===== src/rtl/dpc_pkg.sv =====
// dpc_pkg: shared definitions for the defective-pixel-correction stage.
//   dpc_state_t     - sequencer state encoding (IDLE, FILL, RUN, DRAIN)
//   DPC_JUDGE_LAT   - default dpc_judge latency, window-valid to judged data
//   DPC_BYPASS_THR  - threshold that no deviation exceeds, so the judge passes data through
package dpc_pkg;

    typedef enum logic [1:0] {
        ST_IDLE  = 2'd0,
        ST_FILL  = 2'd1,
        ST_RUN   = 2'd2,
        ST_DRAIN = 2'd3
    } dpc_state_t;

    localparam int         DPC_JUDGE_LAT  = 3;
    localparam logic [7:0] DPC_BYPASS_THR = 8'hFF;

endpackage


===== src/rtl/dpc_pos_cnt.sv =====
// dpc_pos_cnt: row/column tracker for the incoming pixel stream.
// Holds the position of the last accepted pixel and combinationally presents
// the position the pixel on the input would take if it is accepted now.
// A line ends on i_eol or when the column reaches IMG_W-1. A mismatch between
// the two is a length error, and the counter wraps anyway.
//   clk, reset      - clock, asynchronous active-high reset
//   i_clr           - hold the counters at zero (no frame in progress)
//   i_sof           - accepted start-of-frame pixel: it becomes (0,0)
//   i_adv           - accepted in-frame, non-SOF pixel: advance the position
//   i_eol           - end-of-line flag of the pixel on the input
//   o_cur_row/col   - position of the pixel on the input
//   o_line_end      - that pixel closes its line (explicit or forced)
//   o_len_err       - that pixel has a line-length mismatch
//   o_row/o_col     - position of the last accepted pixel
module dpc_pos_cnt #(
    parameter int IMG_W = 640,
    parameter int CW    = 12
) (
    input  logic          clk,
    input  logic          reset,
    input  logic          i_clr,
    input  logic          i_sof,
    input  logic          i_adv,
    input  logic          i_eol,
    output logic [CW-1:0] o_cur_row,
    output logic [CW-1:0] o_cur_col,
    output logic          o_line_end,
    output logic          o_len_err,
    output logic [CW-1:0] o_row,
    output logic [CW-1:0] o_col
);

    localparam logic [CW-1:0] LAST_COL = CW'(IMG_W - 1);

    logic [CW-1:0] row_q, row_d;
    logic [CW-1:0] col_q, col_d;
    // Set when the last accepted pixel closed its line: the next one starts a new row.
    logic          wrap_q, wrap_d;
    logic          at_last;

    always_comb begin
        o_cur_col  = wrap_q ? '0 : col_q + CW'(1);
        o_cur_row  = wrap_q ? row_q + CW'(1) : row_q;
        at_last    = (o_cur_col == LAST_COL);
        o_line_end = i_eol | at_last;
        o_len_err  = i_eol ^ at_last;
    end

    always_comb begin
        row_d  = row_q;
        col_d  = col_q;
        wrap_d = wrap_q;
        if (i_sof || i_clr) begin
            row_d  = '0;
            col_d  = '0;
            wrap_d = 1'b0;
        end else if (i_adv) begin
            row_d  = o_cur_row;
            col_d  = o_cur_col;
            wrap_d = o_line_end;
        end
    end

    always_ff @(posedge clk or posedge reset) begin
        if (reset) begin
            row_q  <= '0;
            col_q  <= '0;
            wrap_q <= 1'b0;
        end else begin
            row_q  <= row_d;
            col_q  <= col_d;
            wrap_q <= wrap_d;
        end
    end

    assign o_row = row_q;
    assign o_col = col_q;

endmodule


===== src/rtl/dpc_seq.sv =====
// dpc_seq: frame sequencer for the DPC stage.
// Tracks pixel position and raises o_win_valid one cycle after each pixel
// that completes a 3x3 neighbourhood. It shadows the enable/threshold at
// frame start, delays the window strobe by the judge latency, and reports
// frame completion and line-length/framing errors.
// Stream: i_pix_valid marks one accepted pixel per cycle, and there is no
// backpressure. i_sof and i_eol are meaningful only while i_pix_valid is high.
//   clk, reset        - clock, asynchronous active-high reset
//   i_dpc_en          - correction enable, sampled on SOF
//   i_dpc_threshold   - deviation threshold, sampled on SOF
//   i_pix_valid       - pixel accepted this cycle
//   i_sof, i_eol      - first pixel of frame / last pixel of line
//   o_dpc_threshold   - shadowed threshold (8'hFF when correction is off)
//   o_win_valid       - 3x3 window complete, to the judge
//   o_out_valid       - o_win_valid delayed JUDGE_LAT cycles
//   o_row, o_col      - position of the last accepted pixel
//   o_busy            - a frame is in progress or draining
//   o_frame_done      - one-cycle pulse after the last judged pixel
//   o_err_len         - sticky length/framing error, cleared by a clean SOF
//   o_state           - current sequencer state, for debug
module dpc_seq import dpc_pkg::*; #(
    parameter int IMG_W     = 640,
    parameter int IMG_H     = 480,
    parameter int CW        = 12,
    parameter int JUDGE_LAT = DPC_JUDGE_LAT
) (
    input  logic          clk,
    input  logic          reset,
    input  logic          i_dpc_en,
    input  logic [7:0]    i_dpc_threshold,
    input  logic          i_pix_valid,
    input  logic          i_sof,
    input  logic          i_eol,
    output logic [7:0]    o_dpc_threshold,
    output logic          o_win_valid,
    output logic          o_out_valid,
    output logic [CW-1:0] o_row,
    output logic [CW-1:0] o_col,
    output logic          o_busy,
    output logic          o_frame_done,
    output logic          o_err_len,
    output logic [1:0]    o_state
);

    localparam int             DW         = $clog2(JUDGE_LAT + 2);
    localparam logic [DW-1:0]  DRAIN_LAST = DW'(JUDGE_LAT);
    localparam logic [CW-1:0]  LAST_ROW   = CW'(IMG_H - 1);

    dpc_state_t           state_q;
    logic [DW-1:0]        drain_q;
    logic                 win_q;
    logic                 done_q;
    logic                 err_q;
    logic [7:0]           thr_q;
    logic [JUDGE_LAT-1:0] pipe_q;

    logic          sof_acc, in_frame, drain_last, adv, stray, sof_err, err_set, cnt_clr;
    logic [CW-1:0] cur_row, cur_col;
    logic          line_end, len_err;

    always_comb begin
        sof_acc    = i_pix_valid & i_sof;
        in_frame   = (state_q == ST_FILL) || (state_q == ST_RUN);
        drain_last = (state_q == ST_DRAIN) && (drain_q == DRAIN_LAST);
        adv        = i_pix_valid & ~i_sof & in_frame;
        stray      = i_pix_valid & ~i_sof & ~in_frame;
        // An SOF is clean only from IDLE or in the last DRAIN cycle. An SOF that
        // also carries EOL is flagged.
        sof_err    = sof_acc & (i_eol | in_frame | ((state_q == ST_DRAIN) & ~drain_last));
        err_set    = sof_err | stray | (adv & len_err);
        cnt_clr    = (state_q == ST_IDLE) || drain_last;
    end

    dpc_pos_cnt #(
        .IMG_W (IMG_W),
        .CW    (CW)
    ) u_pos_cnt (
        .clk        (clk),
        .reset      (reset),
        .i_clr      (cnt_clr),
        .i_sof      (sof_acc),
        .i_adv      (adv),
        .i_eol      (i_eol),
        .o_cur_row  (cur_row),
        .o_cur_col  (cur_col),
        .o_line_end (line_end),
        .o_len_err  (len_err),
        .o_row      (o_row),
        .o_col      (o_col)
    );

    always_ff @(posedge clk or posedge reset) begin
        if (reset) begin
            state_q <= ST_IDLE;
            drain_q <= '0;
            win_q   <= 1'b0;
            done_q  <= 1'b0;
            err_q   <= 1'b0;
            thr_q   <= DPC_BYPASS_THR;
        end else begin
            win_q  <= 1'b0;
            done_q <= 1'b0;

            if (sof_acc) begin
                thr_q <= i_dpc_en ? i_dpc_threshold : DPC_BYPASS_THR;
            end
            // A set takes priority over the clear, so a bad SOF leaves the flag up.
            if (err_set) begin
                err_q <= 1'b1;
            end else if (sof_acc) begin
                err_q <= 1'b0;
            end

            case (state_q)
                ST_IDLE: begin
                    if (sof_acc) begin
                        state_q <= ST_FILL;
                    end
                end
                ST_FILL: begin
                    if (sof_acc) begin
                        state_q <= ST_FILL;
                    end else if (adv && line_end && (cur_row == CW'(1))) begin
                        state_q <= ST_RUN;
                    end
                end
                ST_RUN: begin
                    if (sof_acc) begin
                        state_q <= ST_FILL;
                    end else if (adv) begin
                        // Rows 0-1 are already buffered, so any col>=2 pixel closes a window.
                        win_q <= (cur_col >= CW'(2));
                        if (line_end && (cur_row == LAST_ROW)) begin
                            state_q <= ST_DRAIN;
                            drain_q <= '0;
                        end
                    end
                end
                ST_DRAIN: begin
                    if (drain_last) begin
                        done_q <= 1'b1;
                    end
                    if (sof_acc) begin
                        state_q <= ST_FILL;
                    end else if (drain_last) begin
                        state_q <= ST_IDLE;
                    end else begin
                        drain_q <= drain_q + DW'(1);
                    end
                end
                default: begin
                    state_q <= ST_IDLE;
                end
            endcase
        end
    end

    // Mirrors the judge pipeline. It is never flushed by SOF, so windows already
    // issued for an aborted frame still emerge.
    always_ff @(posedge clk or posedge reset) begin
        if (reset) begin
            pipe_q <= '0;
        end else begin
            pipe_q[0] <= win_q;
            for (int i = 1; i < JUDGE_LAT; i++) begin
                pipe_q[i] <= pipe_q[i-1];
            end
        end
    end

    assign o_dpc_threshold = thr_q;
    assign o_win_valid     = win_q;
    assign o_out_valid     = pipe_q[JUDGE_LAT-1];
    assign o_busy          = (state_q != ST_IDLE);
    assign o_frame_done    = done_q;
    assign o_err_len       = err_q;
    assign o_state         = state_q;

endmodule


===== config.mk =====
export PLATFORM = asap7
export DESIGN_NAME = dpc_seq
export DESIGN_NICKNAME = d
export VERILOG_FILES = /design/src/rtl/dpc_pkg.sv /design/src/rtl/dpc_pos_cnt.sv /design/src/rtl/dpc_seq.sv
export SDC_FILE = /design/constraint.sdc
export NUM_CORES = 1
export LEC_CHECK = 0
export ABC_AREA = 1
export BUFFER_PORTS_ARGS = -buffer_cell BUFx2_ASAP7_75t_R
export CAP_MARGIN = 10
export CORE_MARGIN = 1.5
export CORE_UTILIZATION = 64
export CORNER = WC
export CTS_BUF_LIST = BUFx8_ASAP7_75t_R
export CTS_CLUSTER_DIAMETER = 5
export DETAILED_ROUTE_END_ITERATION = 10
export PLACE_DENSITY_LB_ADDON = 0.15
export SLEW_MARGIN = 20
export SYNTH_ARGS = -nofsm -noshare
export SYNTH_HDL_FRONTEND = slang
export SYNTH_SLANG_ARGS = --single-unit

===== constraint.sdc =====
# times in ps, capacitances in fF
create_clock -name clk -period 893 [get_ports clk]
set_clock_uncertainty 10 [all_clocks]
set_input_delay 44.65 -clock clk [delete_from_list [all_inputs] [get_ports clk]]
set_output_delay 44.65 -clock clk [all_outputs]
set_load 1 [all_outputs]

After elaboration in Yosys (flattened, before gate mapping)
Index checks and enable logic that the tools add are counted.
{"block": "op_classes", "n_mux": 31, "n_shift": 0, "div_mod_pow": 0, "order_cmp": 1, "n_eq_ne": 17, "add_sub_neg": 3, "reduce_logical": 14, "bitwise_logic": 16, "n_mul": 0}
{"op": "2-to-1 mux 12 bit", "count": 6}
{"op": "adder 12 x 1 -> 12 bit, second input constant", "count": 2}
{"op": "2-to-1 mux 2 bit", "count": 8}
{"op": "2-to-1 mux 3 bit", "count": 5}
{"op": "equality test 12 x 1 -> 1 bit, second input constant", "count": 1}
{"op": "equality test 12 x 10 -> 1 bit, second input constant", "count": 1}
{"op": "equality test 12 x 9 -> 1 bit, second input constant", "count": 1}
{"op": ">= comparator 12 x 2 -> 1 bit, second input constant", "count": 1}
{"op": "2-to-1 mux 1 bit", "count": 9}
{"op": "2-to-1 mux 8 bit", "count": 1}
{"op": "inequality test 2 bit, second input constant", "count": 4}
{"op": "case mux 2 bit (4 select lines)", "count": 1}
{"op": "nonzero test 2 bit", "count": 4}
{"op": "AND 1 bit", "count": 7}
{"op": "inequality test 3 x 1 -> 1 bit, second input constant", "count": 2}
{"op": "inequality test 3 x 2 -> 1 bit, second input constant", "count": 2}
{"op": "case mux 3 bit (2 select lines)", "count": 1}
{"op": "AND reduction 6 bit", "count": 1}
{"op": "bitwise OR 1 bit", "count": 5}
{"op": "AND reduction 5 bit", "count": 1}
{"op": "equality test 2 bit, second input constant", "count": 2}
{"op": "logical AND 1 bit", "count": 4}
{"op": "inequality test 2 x 1 -> 1 bit, second input constant", "count": 2}
{"op": "adder 3 x 1 -> 3 bit, second input constant", "count": 1}
{"op": "other kinds (6)", "count": 10}
{"block": "word_totals", "input_bits": 14, "latch_bits": 0, "ff_bits": 44, "mem_bits_ro": 0, "out_inout_bits": 39, "memories": 0, "ramBits": 0}

Logic depth before layout (Yosys ltp)
Gate-level depths: netlist of the first run.
{"block": "depth", "depth_word": 9, "mapped_depth": 14}

Hierarchy
Synthesis of the first run repeated with hierarchy kept, for this count alone.
{"block": "unflattened", "cells_unflattened": 319, "area_unflattened_um2": 42.996}
{"module": "dpc_pos_cnt", "n_inst": 1, "cells_per_inst": 185, "area_each_um2": 25.253, "seq_area_each_um2": 9.477}
{"module": "dpc_seq", "n_inst": 1, "cells_per_inst": 134, "area_each_um2": 17.744, "seq_area_each_um2": 7.203}

Worst setup path before layout of the first run
OpenSTA, ideal clock, no wires.
{"block": "synth_timing", "path_kind": "reg-to-reg", "startpoint": "register u_pos_cnt.col_q[1] (netlist: u_pos_cnt.o_col[1])", "endpoint": "register drain_q[1]", "arrival_time_ps": 480.5, "setup_ps": 37.1, "stages_incl_launch_ff": 15, "n_path_buf": 0, "setup_slack_ps": 365.3, "path_cell_list": "DFFASRHQNx1 NOR2x2 NAND2x2 NOR2x2 NAND2x1 NAND2x1 NOR2x1 INVx1 OAI21x1 INVx1 AOI21x1 OAI21x1 AND2x4 NAND2x1 AOI21x1"}
{"block": "synth_between", "elab_chain_len": 7}
{"item": "start: declaration", "line_no": "dpc_pos_cnt.sv:36", "rtl": "logic [CW-1:0] col_q, col_d;"}
{"item": "start signal: assignment", "line_no": "dpc_pos_cnt.sv:71", "rtl": "col_q <= col_d;"}
{"item": "adder 12 x 1 -> 12 bit", "line_no": "dpc_pos_cnt.sv:42", "rtl": "o_cur_col = wrap_q ? '0 : col_q + CW'(1);"}
{"item": "2-to-1 mux 12 bit", "line_no": "dpc_pos_cnt.sv:42"}
{"item": "equality test 12 x 10 -> 1 bit", "line_no": "dpc_pos_cnt.sv:44", "rtl": "at_last = (o_cur_col == LAST_COL);"}
{"item": "bitwise OR 1 bit", "line_no": "dpc_pos_cnt.sv:45", "rtl": "o_line_end = i_eol | at_last;"}
{"item": "logical AND 1 bit", "line_no": "dpc_seq.sv:133", "rtl": "if (line_end && (cur_row == LAST_ROW)) begin"}
{"item": "inequality test 2 x 1 -> 1 bit (no source line)"}
{"item": "AND reduction 6 bit (no source line)"}
{"item": "end signal: assignment", "line_no": "dpc_seq.sv:148", "rtl": "drain_q <= drain_q + DW'(1);"}
{"item": "end: declaration", "line_no": "dpc_seq.sv:50", "rtl": "logic [DW-1:0] drain_q;"}
No other way between the ends.
A chain may end at the register's enable or synchronous reset.

Worst setup path after layout of the first run
{"block": "layout_timing", "startpoint": "register state_q[0] (netlist: o_state[0])", "endpoint": "register u_pos_cnt.row_q[2] (netlist: u_pos_cnt.o_row[2])"}
{"block": "layout_between", "elab_chain_len": 5, "elab_cells_between_ends": 11, "classes_between": "eq/ne (3); mux (1); bitwise (1); reduce/logical (6)"}
{"item": "start: declaration", "line_no": "dpc_seq.sv:49", "rtl": "dpc_state_t state_q;"}
{"item": "start signal: assignment", "line_no": "dpc_seq.sv:94", "rtl": "state_q <= ST_IDLE;"}
{"item": "start signal: assignment", "line_no": "dpc_seq.sv:117", "rtl": "state_q <= ST_FILL;"}
{"item": "start signal: assignment", "line_no": "dpc_seq.sv:122", "rtl": "state_q <= ST_FILL;"}
{"item": "equality test 2 bit", "line_no": "dpc_seq.sv:64", "rtl": "drain_last = (state_q == ST_DRAIN) && (drain_q == DRAIN_LAST);"}
{"item": "logical AND 1 bit", "line_no": "dpc_seq.sv:64"}
{"item": "logical OR 1 bit", "line_no": "dpc_seq.sv:71", "rtl": "cnt_clr = (state_q == ST_IDLE) || drain_last;"}
{"item": "logical OR 1 bit", "line_no": "dpc_pos_cnt.sv:53", "rtl": "if (i_sof || i_clr) begin"}
{"item": "2-to-1 mux 12 bit or nonzero test 2 bit (tied branches)"}
{"item": "end signal: assignment", "line_no": "dpc_pos_cnt.sv:70", "rtl": "row_q <= row_d;"}
{"item": "end: declaration", "line_no": "dpc_pos_cnt.sv:35", "rtl": "logic [CW-1:0] row_q, row_d;"}
Parallel ways exist; a longest one is shown, timed or not.

==> impl_metrics.json, run 1 <==
{
  "status": "completed",
  "slew_headroom_pct": 34.0,
  "combinationalPowerShare_pct": 46.1,
  "clock_power_share_pct": 21.2,
  "ir_worst_vdd_mv": 0.977,
  "synth_xor_area_share_pct": 2.59,
  "fmax_mhz": 1530,
  "cap_violations": 0,
  "fin_util_pct": 76.3,
  "crit_path_start_kind": "flip-flop",
  "routedWlPerCell_um": 1.75,
  "synth.largest_area_cell": "DFFASRHQNx1",
  "grt_first_pass_wirelength_um": 1350,
  "synth_compound_area_share_pct": 20.8,
  "syn_avg_cell_area_um2": 0.132,
  "finalCritPeriodShare_pct": 73.4,
  "drive_above_1_share_pct": 29.9,
  "ios": 53,
  "dieArea_um2": 126,
  "grt_max_degree": 31,
  "synth.top_cell.area_share_pct": 38.5,
  "p_leak_nw": 520,
  "ctsLongestPathBuffers": 2,
  "rsz0062_at_grt": "no",
  "final_max_slew_viol_count": 0,
  "p_int_mw": 0.0808,
  "swShare_pct": 42.7,
  "port-buffer-count": 52,
  "critPathKind": "flip-flop to flip-flop",
  "gp_congestion": 0.554,
  "start_util_pct": 65.2,
  "crit_fanout": 23,
  "cp_data_required_time_ps": 943,
  "wl_m3_um": 447,
  "setup_viol": 0,
  "clk_root_buffer_cell": "BUFx8",
  "diodes": 0,
  "core_um2": 66.5,
  "power_density_mw_per_mm2": 2800,
  "syn_area_um2": 43.4,
  "postCtsSetupBuffers": 0,
  "synth.yosys.seq_area_share_pct": 38.5,
  "switching_power_mw": 0.0606,
  "synth_warnings": 1,
  "die_y_um": 11.2,
  "die-width_um": 11.2,
  "wl_m4_um": 70,
  "tns_ps": 0,
  "area_growth_pct": 16.9,
  "clock_latency_ps": 68,
  "avgViaCountPerCell": 6.61,
  "first_pass_iters": 2,
  "rows": 30,
  "tritoncts": "built",
  "num_vias": 3140,
  "synth_comb_area_leader": "simple AND/OR/NAND/NOR gates",
  "synthSimpleGateAreaFrac_pct": 28.0,
  "dp_hpwl_um": 659,
  "drt_iter0_drc": 75,
  "p_seq_share_pct": 32.7,
  "crit_arrival_ps": 705,
  "overflow": 0,
  "crit_path_end_kind": "flip-flop",
  "cts_buffers": 5,
  "antenna_left": 0,
  "htreeDepth": 2,
  "min_path_type": "input port to flip-flop",
  "synthTopCellsByArea": "DFFASRHQNx1 38%, NOR2x1 5.8%, NAND2x1 5.6%, INVx1 5.5%, AOI21x1 4.3%",
  "totalWireLength_um": 831,
  "ys_seq_elements": 44,
  "grt_usage_pct": 8.18,
  "path_clk_slew_ps": 24,
  "synth_cell_types": 37,
  "fin_crit_ps": 656,
  "final-hold-violation-count": 0,
  "grt_pass1_vias": 2964,
  "netlist_instances": 328,
  "nets": 430,
  "cts.sinks": 44,
  "wl_m2_um": 286,
  "synth_fa_ha_area_share_pct": 0,
  "drc": 0,
  "tightestPinTransition_ps": 211
}
-- through the flow --
| stage | cells | total power [mW] | worst slack (ps) | area, um2 | hold WS [ps] |
|---|---|---|---|---|---|
| 2_1_floorplan | 371 | 0.102 | 365 | 45.3 | 47.0 |
| 3_3_place_gp | 468 | 0.111 | 259 | 49.7 | 58.5 |
| 3_5_place_dp | 468 | 0.112 | 239 | 49.7 | 59.7 |
| 4_1_cts | 475 | 0.142 | 239 | 50.7 | 4.90 |
| 5_1_grt | 475 | 0.147 | 208 | 50.7 | 5.11 |
| 6_report | 475 | 0.142 | 237 | 50.7 | 6.84 |
-- power groups by stage --
stage | registers (mW) | logic [mW] | clock network, mW
2_1_floorplan | 0.0454 | 0.0563 | 0
3_3_place_gp | 0.0470 | 0.0642 | 0
3_5_place_dp | 0.0472 | 0.0652 | 0
4_1_cts | 0.0465 | 0.0654 | 0.0302
5_1_grt | 0.0469 | 0.0688 | 0.0318
6_report | 0.0465 | 0.0654 | 0.0300
-- synthesized netlist by cell type (all sizes together) --
| cell | count |
|---|---|
| INV | 67 |
| AOI21 | 16 |
| OR2 | 1 |
| AO21 | 15 |
| OAI21 | 14 |
| AO22 | 9 |
| OR4 | 1 |
| BUF | 16 |
| XOR2 | 6 |
| TIEHI | 1 |
| AND5 | 2 |
| NOR2 | 36 |
| NAND2 | 32 |
| XNOR2 | 1 |
| AND4 | 1 |
| OA22 | 1 |
| NOR3 | 5 |
| OA211 | 3 |
| DFFASRHQN | 44 |
| OA21 | 9 |
| OAI22 | 4 |
| NAND3 | 8 |
| AND3 | 9 |
| OR3 | 3 |
| AO32 | 9 |
| AND2 | 15 |
-- logic make-up after synthesis --
family	count (synthesis)
compound gates	80
xor+xnor	7
buf+inv	83
flops	44
other cells	1
simple gates	113
-- critical path: stages (launching register included) --
cell and delay, ps:
DFFASRHQNx1 118, INVx4 37, NOR2x2 28, INVx2 25, AND2x2 33, INVx1 15
AND3x2 63, INVx2 47, AND3x1 116, INVx2 55, AO21x1 45, OA211x2 52
-- cells in the final DEF, fill, tap and decap left out, types with 5 or more instances in the layout --
cell type    instances
INVx1               54
BUFx2               54
DFFASRHQNx1         44
TIEHIx1             44
NOR2x1              29
NAND2x1             28
AOI21x1             16
AO21x1              15
OAI21x1             14
AND2x2              13
INVx2               11
AO22x1               9
AO32x1               9
OA21x2               9
AND3x1               8
NOR2x2               7
NAND3x1              7
XOR2x2               6
BUFx8                5
-- flip-flops by register name, summed over array words and instances, names as in the netlist --
name and count:
u_pos_cnt.o_row 12, o_dpc_threshold 8, u_pos_cnt.wrap_q 1, u_pos_cnt.o_col 12
drain_q 3, o_win_valid 1, o_state 2, pipe_q 3
o_err_len 1, o_frame_done 1
-- path summary, 6_finish.rpt --
kind / slack, ps / from / depth (start not counted) / endpoint
min: 7 / i_sof / 3 / o_win_valid$_DFF_PP0_
max: 237 / o_state[0]$_DFFE_PP0P_ / 11 / u_pos_cnt.o_row[2]$_DFFE_PP0P_
max in group asynchronous: 684 / reset / 4 / pipe_q[1]$_DFF_PP0_
min reg2reg: 59 / pipe_q[0]$_DFF_PP0_ / 1 / pipe_q[1]$_DFF_PP0_
max reg2reg: 237 / o_state[0]$_DFFE_PP0P_ / 11 / u_pos_cnt.o_row[2]$_DFFE_PP0P_
min in group asynchronous: 20 / reset / 3 / u_pos_cnt.o_col[6]$_DFFE_PP0P_
-- per-layer routing --
metal  part of all wire, %  track usage, %
M2                      34            16.8
M3                      54            18.1
M4                     8.4            2.67
M5                     3.2            1.99
M6                       0               0
M7                       0               0
-- layout make-up --
cell class	instances	area [um2]
clock buffers	5	0.875
clock inverters	1	0.0729
fillers	354	15.8
inverters	67	3.16
multi-input cells	200	22.3
flip-flops and latches	44	16.7
well taps	60	1.75
tie cells	44	1.92
repair buffers	54	3.94
-- what timing repair did --
item,in CTS,in global routing
hold endpoints to repair,6,0
resized for setup,0,0
hold buffers,1,0
Note: power is estimated with default switching activity, not from simulation.
==> run 2, diff against run 1 <==
ABC_AREA = 0   (was 1)
CORE_UTILIZATION = 58   (was 64)
clock period = 670 ps   (was 893 ps; I/O delays follow)
==> impl_metrics.json, run 2 <==
{
  "synth_ff_type": "DFFASRHQNx1",
  "fmax_mhz": 1720,
  "ios": 53,
  "slew_headroom_pct": 37.9,
  "grt_max_degree": 29,
  "num_vias": 2991,
  "tns_ps": 0,
  "netlist_instances": 307,
  "slowest_stage": "DFFASRHQNx1",
  "nets": 408,
  "crit_buf_inv": 0,
  "dieArea_um2": 127,
  "core_um2": 66.5,
  "critPathKind": "flip-flop to flip-flop",
  "path_clk_slew_ps": 24,
  "instances_no_fill": 455,
  "rows": 30,
  "crit_fanout": 8,
  "synthTopCellsByArea": "DFFASRHQNx1 42%, AO21x1 6.0%, INVx1 5.8%, OA21x2 4.9%, OR3x1 4.8%",
  "synth.largest_area_cell": "DFFASRHQNx1",
  "p_leak_nw": 507,
  "crit_path_start_kind": "flip-flop",
  "final_max_slew_viol_count": 0,
  "die-width_um": 11.3,
  "ir_worst_vdd_mv": 1.50,
  "postCtsHoldBufs": 1,
  "status": "completed",
  "gp_congestion": 0.560,
  "clk_root_buffer_cell": "BUFx8",
  "syn_area_um2": 39.7,
  "htreeDepth": 2,
  "diodes": 0,
  "layout_commonest_cell": "BUFx2",
  "fill_cells": 378,
  "overflow": 0,
  "post-place-ws_ps": 97.9,
  "cp_data_required_time_ps": 700,
  "avgViaCountPerCell": 6.57,
  "yosys-top-cells-count": "53 x INVx1, 44 x DFFASRHQNx1, 27 x AO21x1",
  "power_density_mw_per_mm2": 3820,
  "area_growth_pct": 18.0,
  "grt_pass1_vias": 2765,
  "final-hold-violation-count": 0,
  "drive_above_1_share_pct": 28.6,
  "syn_avg_cell_area_um2": 0.129,
  "min_path_type": "input port to flip-flop",
  "dp_hpwl_um": 603,
  "clock_latency_ps": 69,
  "tightestPinTransition_ps": 199,
  "cap_violations": 0,
  "crit_path_end_kind": "flip-flop",
  "whs_ps": 2.15,
  "crit_arrival_ps": 611,
  "rsz0062_at_grt": "no",
  "power_mw": 0.179,
  "antenna_left": 0,
  "routedWlPerCell_um": 1.74,
  "fin_ws_ps": 89.4,
  "ctsLongestPathBuffers": 2,
  "grt_first_pass_wirelength_um": 1300,
  "drt_iter0_drc": 94,
  "finalCritPeriodShare_pct": 86.7,
  "max_stage_delay_ps": 134,
  "fin_crit_ps": 581,
  "ys_seq_elements": 44,
  "grt_usage_pct": 7.80,
  "cts_buffers": 5,
  "cts.sinks": 44,
  "synth.most_common_cell": "INVx1",
  "synth.yosys.seq_area_share_pct": 42.0,
  "drc": 0,
  "synth_warnings": 1,
  "cts_resized": 0,
  "dp_cells": 446,
  "die_y_um": 11.3,
  "postCtsSetupBuffers": 0,
  "critPathTopFamily": "simple AND/OR/NAND/NOR gates",
  "tritoncts": "built",
  "final_cell_mix": "59 x BUFx2, 53 x INVx1, 44 x DFFASRHQNx1, 44 x TIEHIx1, 27 x AO21x1",
  "port-buffer-count": 52,
  "async_flop_share_pct": 100,
  "start_util_pct": 59.7,
  "synth.top_cell.area_share_pct": 42.0,
  "setup_viol": 0,
  "cp_cell_sequence": "OR5x1, OR5x1, NAND2x1, AND4x1, AO21x1, AND4x1, AO221x2",
  "totalWireLength_um": 791,
  "first_pass_iters": 4,
  "synth_cell_types": 30
}
==> run 2: cell types whose count changed in the layout (fill, tap and decap cells not counted), sizes merged, moves of 12 or more <==
| cell | change |
|---|---|
| AOI21 | -14 |
| INV | -12 |
| OR3 | +19 |
| NOR2 | -28 |
| NAND2 | -13 |
| AO21 | +12 |
==> run 2: path summary, 6_finish.rpt <==
path                                           startpoint                             end  slack, ps  cells past startpoint
setup / recovery           u_pos_cnt.o_row[0]$_DFFE_PP0P_          o_state[1]$_DFFE_PP0P_         89                      7
setup reg to reg           u_pos_cnt.o_row[0]$_DFFE_PP0P_          o_state[1]$_DFFE_PP0P_         89                      7
max in group asynchronous                           reset  o_dpc_threshold[0]$_DFFE_PP1P_        457                      3
hold / removal                                      i_sof           o_win_valid$_DFF_PP0_          2                      3
hold reg to reg                       pipe_q[0]$_DFF_PP0_             pipe_q[1]$_DFF_PP0_         59                      1
min in group asynchronous                           reset  u_pos_cnt.o_row[8]$_DFFE_PP0P_          4                      2
==> run 2: final cells by class <==
cell class	instances	area, um2	area share [%]
Inverter	53	2.33	4.98
Timing Repair Buffer	59	4.30	9.18
Clock inverter	3	0.175	0.374
Multi-Input combinational cell	187	18.8	40.1
Clock buffer	5	0.875	1.87
Tie cell	44	1.92	4.11
Sequential cell	44	16.7	35.6
Tap cell	60	1.75	3.74
==> run 2: report_power, final <==
| group | internal (mW) | total (mW) | switching (mW) |
|---|---|---|---|
| Clock | 0.0209 | 0.0405 | 0.0196 |
| Sequential | 0.0512 | 0.0628 | 0.0115 |
| Combinational | 0.0355 | 0.0754 | 0.0395 |
==> run 2: cell families after synthesis <==
family	after synthesis	share of synthesized area [%]
and+or+nand+nor	111	26.5
buffers and inverters	75	10.5
AOI/OAI and AO/OA	72	19.3
DFF	44	42.0
xor gates and xnor gates	4	1.62
other	1	0.110
==> run 2: metal layers <==
metal / global-route usage (%) / routed length (um) / vias up
M1: - / - / 1159
M2: 17.8 / 291 / 1609
M3: 15.7 / 394 / 190
M4: 2.47 / 79 / 33
M5: 2.09 / 26 / 0
M6: 0 / 0 / 0
M7: 0 / 0 / -
==> run 2: stage by stage <==
stage	utilization [%]	area (um2)
2_1_floorplan	-	41.6
3_3_place_gp	68.8	45.7
3_5_place_dp	68.8	45.7
4_1_cts	70.4	46.8
5_1_grt	70.4	46.8
6_report	70.4	46.8
==> run 2: worst min-delay path: stages <==
cell and delay, ps:
BUFx2 25, INVx1 17, AND4x1 26
